--- src/rtl/fetch_queue_pkg.sv ---
// Shared types and helpers for the instruction-fetch queue.
package fetch_queue_pkg;

    localparam int unsigned FQ_STATE_W = 2;

    typedef enum logic [FQ_STATE_W-1:0] {
        FQ_IDLE    = 2'd0,
        FQ_REQ     = 2'd1,
        FQ_DISCARD = 2'd2
    } fq_state_e;

    // A read is on the memory port in every state except IDLE.
    function automatic logic fq_reads(input fq_state_e s);
        return (s == FQ_REQ) || (s == FQ_DISCARD);
    endfunction

endpackage

--- src/rtl/fetch_queue_fifo.sv ---
// Circular buffer with push, pop, synchronous flush and registered occupancy.
module fetch_fifo #(
    parameter int unsigned WIDTH = 32,
    parameter int unsigned DEPTH = 4
) (
    input  logic                         clk,
    input  logic                         reset_n,
    input  logic                         push,
    input  logic                         pop,
    input  logic                         flush,
    input  logic [WIDTH-1:0]             wdata,
    output logic [WIDTH-1:0]             rdata,
    output logic [$clog2(DEPTH+1)-1:0]   count,
    output logic                         valid
);

    localparam int unsigned PW = $clog2(DEPTH);
    localparam int unsigned CW = $clog2(DEPTH+1);

    logic [WIDTH-1:0] mem [DEPTH];
    logic [PW-1:0]    wr_ptr;
    logic [PW-1:0]    rd_ptr;
    logic [CW-1:0]    count_d;

    always_comb begin
        count_d = count;
        if (flush) begin
            count_d = '0;
        end else begin
            count_d = count + CW'(push) - CW'(pop);
        end
    end

    // Pointers wrap naturally because DEPTH is a power of two.
    always_ff @(posedge clk or negedge reset_n) begin
        if (!reset_n) begin
            wr_ptr <= '0;
            rd_ptr <= '0;
            count  <= '0;
            valid  <= 1'b0;
        end else begin
            if (flush) begin
                wr_ptr <= '0;
                rd_ptr <= '0;
            end else begin
                if (push) wr_ptr <= wr_ptr + PW'(1);
                if (pop)  rd_ptr <= rd_ptr + PW'(1);
            end
            count <= count_d;
            valid <= (count_d != '0);
        end
    end

    always_ff @(posedge clk) begin
        if (push && !flush) mem[wr_ptr] <= wdata;
    end

    assign rdata = mem[rd_ptr];

endmodule

--- src/rtl/fetch_queue.sv ---
// Instruction-fetch front end: owns the fetch PC, issues single-outstanding
// reads and buffers returned words with their PC for the decode side.
module fetch_queue
    import fetch_queue_pkg::*;
#(
    parameter int unsigned          WORD_SIZE = 16,
    parameter int unsigned          DEPTH     = 4,
    parameter logic [WORD_SIZE-1:0] RESET_PC  = '0
) (
    input  logic                         clk,
    input  logic                         reset_n,
    output logic                         i_readM,
    output logic [WORD_SIZE-1:0]         i_address,
    input  logic [WORD_SIZE-1:0]         i_data,
    input  logic                         input_ready,
    input  logic                         redirect,
    input  logic [WORD_SIZE-1:0]         redirect_pc,
    output logic                         inst_valid,
    output logic [WORD_SIZE-1:0]         inst,
    output logic [WORD_SIZE-1:0]         inst_pc,
    input  logic                         inst_ready,
    output logic [$clog2(DEPTH+1)-1:0]   count,
    output logic [WORD_SIZE-1:0]         num_fetched
);

    localparam int unsigned CW = $clog2(DEPTH+1);
    localparam int unsigned EW = 2 * WORD_SIZE;

    fq_state_e            state;
    fq_state_e            state_d;
    logic [WORD_SIZE-1:0] fetch_pc;
    logic [WORD_SIZE-1:0] fetch_pc_d;
    logic [WORD_SIZE-1:0] addr_d;
    logic                 push;
    logic                 pop;
    logic [CW-1:0]        post_count;
    logic [EW-1:0]        head;

    assign pop        = inst_valid && inst_ready;
    assign post_count = count + CW'(1) - CW'(pop);

    // Next-state, fetch PC and pending address; redirect outranks push.
    always_comb begin
        state_d    = state;
        fetch_pc_d = fetch_pc;
        push       = 1'b0;
        unique case (state)
            FQ_IDLE: begin
                if (redirect) begin
                    fetch_pc_d = redirect_pc;
                    state_d    = FQ_REQ;
                end else if (count < CW'(DEPTH)) begin
                    state_d = FQ_REQ;
                end
            end
            FQ_REQ: begin
                if (redirect) begin
                    fetch_pc_d = redirect_pc;
                    state_d    = input_ready ? FQ_REQ : FQ_DISCARD;
                end else if (input_ready) begin
                    push       = 1'b1;
                    fetch_pc_d = fetch_pc + WORD_SIZE'(1);
                    state_d    = (post_count < CW'(DEPTH)) ? FQ_REQ : FQ_IDLE;
                end
            end
            FQ_DISCARD: begin
                if (redirect) fetch_pc_d = redirect_pc;
                if (input_ready) state_d = FQ_REQ;
            end
            default: state_d = FQ_IDLE;
        endcase
        // A new read always targets the (possibly just updated) fetch PC;
        // otherwise the in-flight address is held until it completes.
        addr_d = (state_d == FQ_REQ) ? fetch_pc_d : i_address;
    end

    always_ff @(posedge clk or negedge reset_n) begin
        if (!reset_n) begin
            state       <= FQ_IDLE;
            fetch_pc    <= RESET_PC;
            i_address   <= RESET_PC;
            i_readM     <= 1'b0;
            num_fetched <= '0;
        end else begin
            state     <= state_d;
            fetch_pc  <= fetch_pc_d;
            i_address <= addr_d;
            i_readM   <= fq_reads(state_d);
            if (pop) num_fetched <= num_fetched + WORD_SIZE'(1);
        end
    end

    fetch_fifo #(
        .WIDTH (EW),
        .DEPTH (DEPTH)
    ) u_fifo (
        .clk     (clk),
        .reset_n (reset_n),
        .push    (push),
        .pop     (pop),
        .flush   (redirect),
        .wdata   ({fetch_pc, i_data}),
        .rdata   (head),
        .count   (count),
        .valid   (inst_valid)
    );

    assign inst_pc = head[EW-1 -: WORD_SIZE];
    assign inst    = head[WORD_SIZE-1:0];

endmodule
--- config.mk ---
export PLATFORM = ihp-sg13g2
export DESIGN_NAME = fetch_queue
export DESIGN_NICKNAME = d
export VERILOG_FILES = /design/src/rtl/fetch_queue_pkg.sv /design/src/rtl/fetch_queue_fifo.sv /design/src/rtl/fetch_queue.sv
export SDC_FILE = /design/constraint.sdc
export NUM_CORES = 1
export LEC_CHECK = 0
export BUFFER_PORTS_ARGS = -buffer_cell sg13g2_buf_2
export CORE_MARGIN = 20
export CORE_UTILIZATION = 41
export CTS_CLUSTER_DIAMETER = 200
export DETAILED_ROUTE_END_ITERATION = 8
export PLACE_DENSITY = 0.61
export SLEW_MARGIN = 0
export SYNTH_ARGS = -nofsm -noshare
export SYNTH_HDL_FRONTEND = slang
export SYNTH_SLANG_ARGS = --single-unit
--- constraint.sdc ---
create_clock -name clk -period 3.2 [get_ports clk]
set_input_delay 0.16 -clock clk [delete_from_list [all_inputs] [get_ports clk]]
set_output_delay 0.16 -clock clk [all_outputs]
set_load 0.01 [all_outputs]
==> out/metrics.yaml, run 1 <==
outcome:
  outcome: "finished, violations left"
  violations: "fanout limit"
detailed_routing:
  highest_layer: "Metal4"
  wl_per_cell_um: 30.3
  drtIter0Drc: 206
  drc: 0
  metal2_length_mm: 13.9
  firstDrtPassIters: 4
  drt-vias-per-instance: 5.86
  wl_metal3_mm: 14.3
  vias: 5559
  antenna_left: 0
  wl_mm: 28.7
  wl_metal4_um: 504
cts:
  clockBufferDepth: 3
  cts_resized: 0
  h-tree-depth: 5
  cts_tree: "done"
  clock_latency_ns: 0.37
  clk_pin_slew_ns: 0.03
  cts_made_buffers: 49
  cts_sinks: 187
  postCtsSetupRepairBufs: 0
  cts-root-buf: "buf_8"
timing:
  fmaxAchievable_mhz: 506
  rsz0062_at_grt: "false"
  drv_fanout: 1
  maxSlewViolCount: 0
  finalHoldViolations: 0
  slew_headroom_pct: 78.3
  worstMarginPinSlew_ns: 0.545
  fin_worst_skew_ns: 0.00569
  setup_tns_ns: 0
  fin_crit_sh_pct: 61.8
  setup_viol: 0
  period_needed_ns: 1.98
power:
  leakage_uw: 1.30
  power_density_nw_per_um2: 441
  ir_worst_vdd_mv: 3.91
finish:
  synthToLayoutAreaGrowth_pct: 21.2
  drive_gt1_share_pct: 18.2
  diodes: 0
  finalNetCount: 983
  final_util_pct: 51.0
grt:
  first_global_vias: 6231
  antenna_found_initial: 0
  grt_pass1_wl_mm: 44.1
  overflow: 0
  grtUsageTotal_pct: 6.90
  grt_max_degree: 17
setup_path:
  worstPathArrival_ns: 2.23
  crit_fanout: 8
  crit_top_cell: "buf_2"
  critPathRequiredTime_ns: 3.45
  worstPathCellList: "buf_1 -> nand4_1 -> nor3_2 -> buf_2 -> buf_2 -> mux2_1"
  worstPathBufferInverterCount: 3
  cp-start-kind: "flop"
  critPathKind: "flop to flop"
  max_stage_delay_ns: 0.44
  critPathCaptureType: "flop"
  path_delay_family: "simple AND/OR/NAND/NOR gates"
  crit_path_top_delay_cell: "nor3_2"
die:
  core_area_um2: 38000
  io_pins: 106
  die_h_um: 237
  tap-cell-count: 0
  die_x_um: 237
  start_util_pct: 42.0
  die-area_um2: 56400
  core.rowCount: 51
hold_path:
  hp-class: "input port to flop"
synth:
  synth_warnings: 1
  ys_ff_latch: 187
  synthCells: 639
  avgSynthCellArea_um2: 25.0
  synth.distinct_cells: 37
  netlist_area_um2: 16000
  synth_seq_area_share_pct: 57.3
flow_run:
  cap_violations: 0
placement:
  io_buffer_count: 105
  dp_hpwl_mm: 21.9
  place_congestion: 0.525
## metrics by stage
| stage | cell area (um2) | setup slack [ns] | total power [uW] | hold WS (ns) | cells |
|---|---|---|---|---|---|
| global route | 19400 | 1.01 | 8910 | 0.0110 | 949 |
| finish | 19400 | 1.22 | 8540 | 0.0192 | 949 |
| CTS | 19400 | 1.19 | 8620 | 0.00866 | 949 |
| detailed placement | 17500 | 1.20 | 6380 | 0.277 | 875 |
| floorplan | 16900 | 2.02 | 5800 | 0.257 | 766 |
| global placement | 17500 | 1.25 | 6370 | 0.272 | 875 |
## cells by family (layout without fill, tap and decap cells)
group                  after synthesis  after routing  synth area share, %
flip-flops                         187            187                 57.3
AND/OR/NAND/NOR                    136            136                 8.04
buffers and inverters               68            251                 5.25
multiplexers                       179            179                 24.3
AO/OA/AOI/OAI                       43             43                 2.77
other                                1            128               0.0454
XOR/XNOR                            25             25                 2.27
## layer usage
layer | vias to the layer above | track usage (%)
Metal4 | 0 | 0.124
Metal1 | 2967 | -
Metal5 | - | 0
Metal2 | 2524 | 15.4
Metal3 | 68 | 12.4
## synthesized netlist by cell type
master    number  area (um2)
dfrbpq_1     187        9160
mux2_1       144        2610
mux4_1        32        1220
nor2_1        29         210
nand2_1       24         174
o21ai_1       23         209
buf_2         19         172
buf_4         17         247
xnor2_1       15         218
nand3_1       14         127
inv_1         13        70.8
nand4_1       11         120
nor3_1        10        90.7
xor2_1        10         145
buf_1          9        65.3
nor2b_1        8        72.6
a21oi_1        7        63.5
a221oi_1       7         102
buf_8          6         142
nand2b_1       6        54.4
nor4_1         6        65.3
and2_1         5        45.4
and3_1         5        63.5
a22oi_1        4        43.4
nor4_2         4        87.1
buf_16         3         136
mux2_2         3        59.9
nand2_2        3        32.7
nor3_2         3        49.0
a21o_1         2        25.4
nand3b_1       2        25.4
or2_1          2        18.1
or3_1          2        25.4
inv_2          1        7.26
nand2b_2       1        14.5
nor2_2         1        10.9
tiehi          1        7.26
## registers in the layout (all words and copies together) (netlist names)
name	flops
u_fifo.rd_ptr	2
u_fifo.count	3
state	2
num_fetched	16
u_fifo.mem	128
i_address	16
i_readM	1
fetch_pc	16
u_fifo.valid	1
u_fifo.wr_ptr	2
## cell usage in the layout (no fill, tap or decap), types with 14 or more instances in the layout
master	synthesis	layout
buf_1	9	55
buf_16	3	16
buf_2	19	108
buf_8	6	33
dfrbpq_1	187	187
dlygate4sd3_1	0	20
inv_1	13	18
mux2_1	144	144
mux4_1	32	32
nand2_1	24	24
nand3_1	14	14
nor2_1	29	29
o21ai_1	23	23
tiehi	1	128
xnor2_1	15	15
## final cells by class
type | instances | area [um2]
fillers | 2068 | 18600
inverters | 14 | 78.0
tie cells | 128 | 929
repair buffers | 183 | 1710
multi-input cells | 383 | 5980
flip-flops and latches | 187 | 9160
clock inverters | 5 | 27.2
clock buffers | 49 | 1500
## power breakdown
group	total, uW	switching (uW)	internal [uW]
Combinational	1680	690	990
Clock	2220	727	1490
Sequential	4640	360	4280
Total	8540	1780	6760
## final timing paths
path | start | endpoint | slack, ns | cells after the start
min | redirect_pc[4] | fetch_pc[4]$_DFF_PN0_ | 0.02 | 3
max reg2reg | state[0]$_DFF_PN0_ | u_fifo.mem[0][4]$_DFFE_PP_ | 1.22 | 6
max | state[0]$_DFF_PN0_ | u_fifo.mem[0][4]$_DFFE_PP_ | 1.22 | 6
max in group asynchronous | reset_n | fetch_pc[2]$_DFF_PN0_ | 2.06 | 5
min in group asynchronous | reset_n | num_fetched[6]$_DFFE_PN0P_ | 0.34 | 2
min reg2reg | num_fetched[15]$_DFFE_PN0P_ | num_fetched[15]$_DFFE_PN0P_ | 0.28 | 1
## tightest hold or removal path, delay by kind of cell
kind / cells / cell delay, ns
buffers and inverters: 1 / 0.05
and+or+nand+nor: 2 / 0.11
## what timing repair did
action,CTS,global route
hold buffers,20,0
hold endpoints to repair,65,0
endpoints found under the setup margin,0,0
No activity file was read; power rests on OpenSTA's default activity.
==> run 2, diff against run 1 <==
- ABC_AREA: unset -> 1
- PLACE_DENSITY: 0.61 -> 0.63
- clock period: 3.2 -> 1.65 ns (I/O delays scaled with it)
==> out/metrics.yaml, run 2 <==
placement:
  place_congestion: 0.533  # was 0.525
  placed_area_um2: 17900  # was 17500 um2
  io_buffer_count: 105  # unchanged
  dp_hpwl_mm: 23.4  # was 21.9 mm
finish:
  register_area_um2: 9160  # unchanged
  final_cell_mix: "253 x nand2_1, 187 x dfrbpq_1, 153 x o21ai_1, 128 x tiehi, 113 x buf_2"  # was 187 x dfrbpq_1, 144 x mux2_1, 128 x tiehi, 108 x buf_2, 55 x buf_1
  fillers: 2162  # was 2068
  finalNetCount: 1355  # was 983
  synthToLayoutAreaGrowth_pct: 26.1  # was 21.2%
  diodes: 0  # unchanged
  multi_input_area_um2: 5690  # was 5980 um2
  final_util_pct: 52.6  # was 51.0%
  largest_reg_flops: 128  # unchanged
  final_common_cell: "nand2_1"  # was dfrbpq_1
  top_register: "u_fifo.mem"  # unchanged
  drive_gt1_share_pct: 13.0  # was 18.2%
  fin_area_um2: 19800  # was 19400 um2
detailed_routing:
  drc: 0  # unchanged
  drtIter0Drc: 290  # was 206
  firstDrtPassIters: 4  # unchanged
  vias: 7181  # was 5559
  antenna_left: 0  # unchanged
  wl_per_cell_um: 23.1  # was 30.3 um
  drt-vias-per-instance: 5.44  # was 5.86
  wl_mm: 30.5  # was 28.7 mm
setup_path:
  critPathRequiredTime_ns: 1.57  # was 3.45 ns
  worstPathCellList: "buf_1 -> buf_1 -> buf_1 -> a21oi_1 -> a22oi_1 -> buf_2"  # was buf_1 -> nand4_1 -> nor3_2 -> buf_2 -> buf_2 -> mux2_1
  critPathCaptureType: "output pin"  # was flop
  crit_top_cell: "buf_1"  # was buf_2
  cp-start-kind: "flop"  # unchanged
  max_stage_delay_ns: 0.22  # was 0.44 ns
  critPathKind: "flop to output pin"  # was flop to flop
  crit_fanout: 8  # unchanged
  crit_path_top_delay_cell: "dfrbpq_1"  # was nor3_2
  worstPathArrival_ns: 1.45  # was 2.23 ns
cts:
  cts_sinks: 187  # unchanged
  cts_made_buffers: 49  # unchanged
  clockBufferDepth: 3  # unchanged
  cts-root-buf: "buf_8"  # unchanged
  h-tree-depth: 5  # unchanged
  postCtsSetupRepairBufs: 0  # unchanged
  clock_latency_ns: 0.38  # was 0.37 ns
  clk_pin_slew_ns: 0.03  # about the same
  cts_tree: "done"  # unchanged
power:
  power_density_nw_per_um2: 854  # was 441 nW/um2
  leakage_uw: 1.22  # was 1.30 uW
  ir_worst_vdd_mv: 17.9  # was 3.91 mV
grt:
  busiest_layer: "Metal2"  # unchanged
  antenna_found_initial: 0  # unchanged
  use_metal4_pct: 0  # was 0.124%
  overflow: 0  # unchanged
  metal3_usage_pct: 12.7  # was 12.4%
  grt_max_degree: 17  # unchanged
  first_global_vias: 7594  # was 6231
  grt_use_metal2_pct: 16.9  # was 15.4%
  grtUsageTotal_pct: 7.32  # was 6.90%
  grt_pass1_wl_mm: 47.8  # was 44.1 mm
synth:
  yosysMostFrequentCell: "nand2_1"  # was dfrbpq_1
  synth_warnings: 1  # unchanged
  synthCells: 969  # was 639
  netlist_area_um2: 15700  # was 16000 um2
  avgSynthCellArea_um2: 16.2  # was 25.0 um2
  synthTopCellsByCount: "253 x nand2_1, 187 x dfrbpq_1, 153 x o21ai_1"  # was 187 x dfrbpq_1, 144 x mux2_1, 32 x mux4_1
  yosys.area.top_type: "dfrbpq_1"  # unchanged
  synth_flop_cell: "dfrbpq_1"  # unchanged
  synth.distinct_cells: 27  # was 37
  synth_top_area_share_pct: 58.3  # was 57.3%
  ys_ff_latch: 187  # unchanged
  synth.area.top_cells: "dfrbpq_1 58%, nand2_1 12%, o21ai_1 8.8%"  # was dfrbpq_1 57%, mux2_1 16%, mux4_1 7.6%
  synth_seq_area_share_pct: 58.3  # was 57.3%
timing:
  setup_tns_ns: 0  # unchanged
  setup_viol: 0  # unchanged
  rsz0062_at_grt: "false"  # unchanged
  worstMarginPinSlew_ns: 0.237  # was 0.545 ns
  fin_hold_ws_ns: 0.0212  # was 0.0192 ns
  fmaxAchievable_mhz: 653
  maxSlewViolCount: 0  # unchanged
  fin_crit_sh_pct: 92.8
  period_needed_ns: 1.53
  fin_worst_skew_ns: 0.0151  # was 0.00569 ns
  drv_fanout: 1  # unchanged
  finalHoldViolations: 0  # unchanged
  slew_headroom_pct: 90.6  # was 78.3%
die:
  start_util_pct: 41.7  # was 42.0%
  tap-cell-count: 0  # unchanged
  die_x_um: 236  # was 237 um
  io_pins: 106  # unchanged
  die_h_um: 236  # was 237 um
  core_area_um2: 37700  # was 38000 um2
  core.rowCount: 51  # unchanged
  die-area_um2: 55600  # was 56400 um2
outcome:
  outcome: "finished, violations left"  # unchanged
  violations: "fanout limit"  # unchanged
hold_path:
  hp-class: "input port to flop"  # unchanged
flow_run:
  cap_violations: 0  # unchanged
-- run 2: cell count changes after synthesis, sizes merged, moves of 10 or more --
cell	previous run	this run
buf	54	64
a22oi	4	41
nand3	14	34
a21oi	7	84
o21ai	23	153
inv	14	70
mux2	147	13
mux4	32	0
nand2	27	255
-- run 2: critical path, delay by kind of cell, from the launching register on --
kind	cells	cell delay, ns
buffers and inverters	4	0.63
flip-flops	1	0.22
AO/OA/AOI/OAI	2	0.23
-- run 2: final cells by class --
class / count / area share (%)
Clock buffer: 49 / 7.59
Clock inverter: 5 / 0.137
Inverter: 70 / 1.95
Multi-Input combinational cell: 647 / 28.7
Sequential cell: 187 / 46.2
Tie cell: 128 / 4.69
Timing Repair Buffer: 235 / 10.7
-- run 2: timing repair --
item / in CTS / in global routing
hold buffers: 21 / 0
hold endpoints to repair: 70 / 0
resized for setup: 0 / 2
endpoints found under the setup margin: 0 / 3
-- run 2: logic make-up after synthesis --
group	synth area share, %
buf+inv	5.52
other cells	0.0462
xor+xnor	1.11
compound gates	16.5
simple gates	17.0
flops	58.3
mux	1.50
-- run 2: routing by layer --
layer | routed length, um | share of wire, %
Metal2 | 15600 | 51
Metal3 | 14700 | 48
Metal5 | 0 | 0
Metal4 | 197 | 0.65
-- run 2: final timing paths --
check / from / to / slack [ns] / cells after the start
setup / recovery: u_fifo.rd_ptr[0]$_DFFE_PN0P_ / inst_pc[3] / 0.12 / 6
hold / removal: redirect_pc[7] / fetch_pc[7]$_DFF_PN0_ / 0.02 / 3
setup reg to reg: fetch_pc[3]$_DFF_PN0_ / i_address[15]$_DFFE_PN0P_ / 0.22 / 13
hold reg to reg: u_fifo.mem[2][19]$_DFFE_PP_ / u_fifo.mem[2][19]$_DFFE_PP_ / 0.29 / 2
max in group asynchronous: reset_n / u_fifo.count[0]$_DFF_PN0_ / 0.89 / 4
min in group asynchronous: reset_n / num_fetched[10]$_DFFE_PN0P_ / 0.26 / 2
-- run 2: stage by stage --
step | setup slack (ns) | std cells | power [uW]
6_report | 0.118 | 1321 | 16900
4_1_cts | 0.0762 | 1321 | 17100
3_3_place_gp | 0.196 | 1246 | 12600
2_1_floorplan | 0.207 | 1096 | 11200
5_1_grt | 0.00573 | 1321 | 17800
3_5_place_dp | 0.159 | 1246 | 12700
-- run 2: where the power goes --
group | switching [uW] | internal [uW]
logic | 2080 | 1480
clock network | 1410 | 2890
registers | 601 | 8460
total | 4090 | 12800
==> run 3, diff against run 2 <==
- REMOVE_ABC_BUFFERS: unset -> 1
==> out/metrics.yaml, run 3 (synthesized netlist as in run 2, its figures left out) <==
setup_path:
  critPathRequiredTime_ns: 1.90  # was 1.57 ns
  worstPathBufferInverterCount: 2  # was 4
  max_stage_delay_ns: 0.23  # was 0.22 ns
  cp-start-kind: "flop"  # unchanged
  critPathCaptureType: "flop"  # was output pin
  crit_top_cell: "nand4_1"  # was buf_1
  critPathKind: "flop to flop"  # was flop to output pin
  path_delay_family: "simple AND/OR/NAND/NOR gates"  # was buffers and inverters
  worstPathArrival_ns: 1.75  # was 1.45 ns
  crit_fanout: 7  # was 8
  crit_path_top_delay_cell: "nand4_1"  # was dfrbpq_1
  worstPathCellList: "nand2_2 -> inv_4 -> nand4_1 -> nor3_2 -> nand4_1 -> nor3_2 -> buf_1 -> nand4_1 -> nand2_1"  # was buf_1 -> buf_1 -> buf_1 -> a21oi_1 -> a22oi_1 -> buf_2
timing:
  maxSlewViolCount: 0  # unchanged
  period_needed_ns: 1.50  # was 1.53 ns
  slew_headroom_pct: 90.1  # was 90.6%
  worstMarginPinSlew_ns: 0.249  # was 0.237 ns
  drv_fanout: 1  # unchanged
  setup_tns_ns: 0  # unchanged
  finalHoldViolations: 0  # unchanged
  fmaxAchievable_mhz: 666  # was 653 MHz
  fin_worst_skew_ns: 0.00987  # was 0.0151 ns
  fin_crit_sh_pct: 91.0  # was 92.8%
  setup_viol: 0  # unchanged
power:
  ir_worst_vdd_mv: 19.5  # was 17.9 mV
  p_sw_uw: 4100  # was 4090 uW
  pwr-share-clk_pct: 25.3  # was 25.4%
  leakage_uw: 1.23  # was 1.22 uW
  p_total_uw: 16900  # about the same
  seqPwrFrac_pct: 53.6  # was 53.5%
  swShare_pct: 24.2  # about the same
  combPwrFrac_pct: 21.1  # about the same
  internal_power_uw: 12900  # was 12800 uW
  power_density_nw_per_um2: 848  # was 854 nW/um2
finish:
  instances_no_fill: 1333  # was 1321
  diodes: 0  # unchanged
  final_cell_mix: "253 x nand2_1, 187 x dfrbpq_1, 153 x o21ai_1, 128 x tiehi, 117 x buf_2"  # was 253 x nand2_1, 187 x dfrbpq_1, 153 x o21ai_1, 128 x tiehi, 113 x buf_2
  final_common_cell: "nand2_1"  # unchanged
  finalNetCount: 1367  # was 1355
  final_util_pct: 53.1  # was 52.6%
  fillers: 2099  # was 2162
  largest_reg_flops: 128  # unchanged
  synthToLayoutAreaGrowth_pct: 27.1  # was 26.1%
  drive_gt1_share_pct: 14.0  # was 13.0%
  top_register: "u_fifo.mem"  # unchanged
grt:
  grt_pass1_wl_mm: 48.6  # was 47.8 mm
  grtUsageTotal_pct: 7.39  # was 7.32%
  overflow: 0  # unchanged
  grt_max_degree: 17  # unchanged
  antenna_found_initial: 0  # unchanged
  first_global_vias: 7724  # was 7594
detailed_routing:
  wl_per_cell_um: 22.9  # was 23.1 um
  antenna_left: 0  # unchanged
  firstDrtPassIters: 4  # unchanged
  drt-vias-per-instance: 5.49  # was 5.44
  wl_metal3_mm: 14.7  # about the same
  drc: 0  # unchanged
  drtIter0Drc: 280  # was 290
  wl_mm: 30.6  # was 30.5 mm
  vias: 7324  # was 7181
  metal2_length_mm: 15.7  # was 15.6 mm
  wl_metal4_um: 162  # was 197 um
die:
  start_util_pct: 41.7  # unchanged
  core.rowCount: 51  # unchanged
  die_h_um: 236  # unchanged
  core_area_um2: 37700  # unchanged
  die_x_um: 236  # unchanged
  tap-cell-count: 0  # unchanged
  die-area_um2: 55600  # unchanged
  io_pins: 106  # unchanged
flow_run:
  cap_violations: 0  # unchanged
cts:
  cts_made_buffers: 49  # unchanged
  clock_latency_ns: 0.37  # was 0.38 ns
  h-tree-depth: 5  # unchanged
  clockBufferDepth: 3  # unchanged
  clk_pin_slew_ns: 0.03  # about the same
  cts-root-buf: "buf_8"  # unchanged
  cts_tree: "done"  # unchanged
  cts_sinks: 187  # unchanged
placement:
  placedCellCount: 1253  # was 1246
  place_congestion: 0.518  # was 0.533
  io_buffer_count: 105  # unchanged
  dp_hpwl_mm: 23.5  # was 23.4 mm
hold_path:
  hp-class: "input port to flop"  # unchanged
outcome:
  outcome: "finished, violations left"  # unchanged
  violations: "fanout limit"  # unchanged
-- run 3: changes by cell type in the layout (fill, tap and decap cells not counted), sizes merged --
cell         change
dlygate4sd3      +1
buf             +11
-- run 3: final cells by class --
cell class                      count  area (um2)  share of cell area [%]
Multi-Input combinational cell    647        5690                    28.5
Inverter                           70         388                    1.94
Tie cell                          128         929                    4.65
Sequential cell                   187        9160                    45.8
Clock inverter                      5        27.2                   0.136
Clock buffer                       49        1500                    7.53
Timing Repair Buffer              247        2280                    11.4
-- run 3: worst paths after layout --
| kind | cells after the start | endpoint | startpoint | slack, ns |
|---|---|---|---|---|
| worst min register to register | 2 | u_fifo.mem[0][24]$_DFFE_PP_ | u_fifo.mem[0][24]$_DFFE_PP_ | 0.29 |
| worst max register to register | 9 | num_fetched[15]$_DFFE_PN0P_ | u_fifo.valid$_DFF_PN0_ | 0.15 |
| max in group asynchronous | 4 | num_fetched[2]$_DFFE_PN0P_ | reset_n | 0.84 |
| min in group asynchronous | 2 | num_fetched[10]$_DFFE_PN0P_ | reset_n | 0.30 |
| worst max-delay path | 9 | num_fetched[15]$_DFFE_PN0P_ | u_fifo.valid$_DFF_PN0_ | 0.15 |
| worst min-delay path | 3 | fetch_pc[6]$_DFF_PN0_ | redirect_pc[6] | 0.02 |
-- run 3: per-layer routing --
layer | global-route usage, % | share of wire, % | vias up
Metal4 | 0 | 0.53 | 0
Metal1 | - | - | 3987
Metal2 | 17.1 | 51 | 3277
Metal3 | 12.9 | 48 | 60
Metal5 | 0 | 0 | -
-- run 3: metrics by stage --
stage	hold slack, ns	instance area [um2]	setup WS, ns
final	0.0190	20000	0.148
after detailed placement	0.281	18000	0.111
after global placement	0.278	18000	0.202
after floorplan	0.141	16200	-1.09
after CTS	0.0131	19900	0.0589
after global routing	0.0332	20000	-0.00771
-- run 3: timing repair --
item	4_1_cts	5_1_grt
hold buffers	22	0
setup endpoints to repair	0	12
gates resized for setup	0	7
setup buffers	0	4
endpoints found under the hold margin	73	0
-- run 3: worst min-delay path: cells and delay by family --
family	cells	cell delay, ns
buffers and inverters	1	0.06
and+or+nand+nor	2	0.17
-- run 3: power groups by stage --
stage	clock network, uW	logic, uW	registers, uW
2_1_floorplan	0	2040	9060
3_3_place_gp	0	3530	9110
3_5_place_dp	0	3600	9130
4_1_cts	4360	3640	9090
5_1_grt	4560	4090	9210
6_report	4290	3580	9080
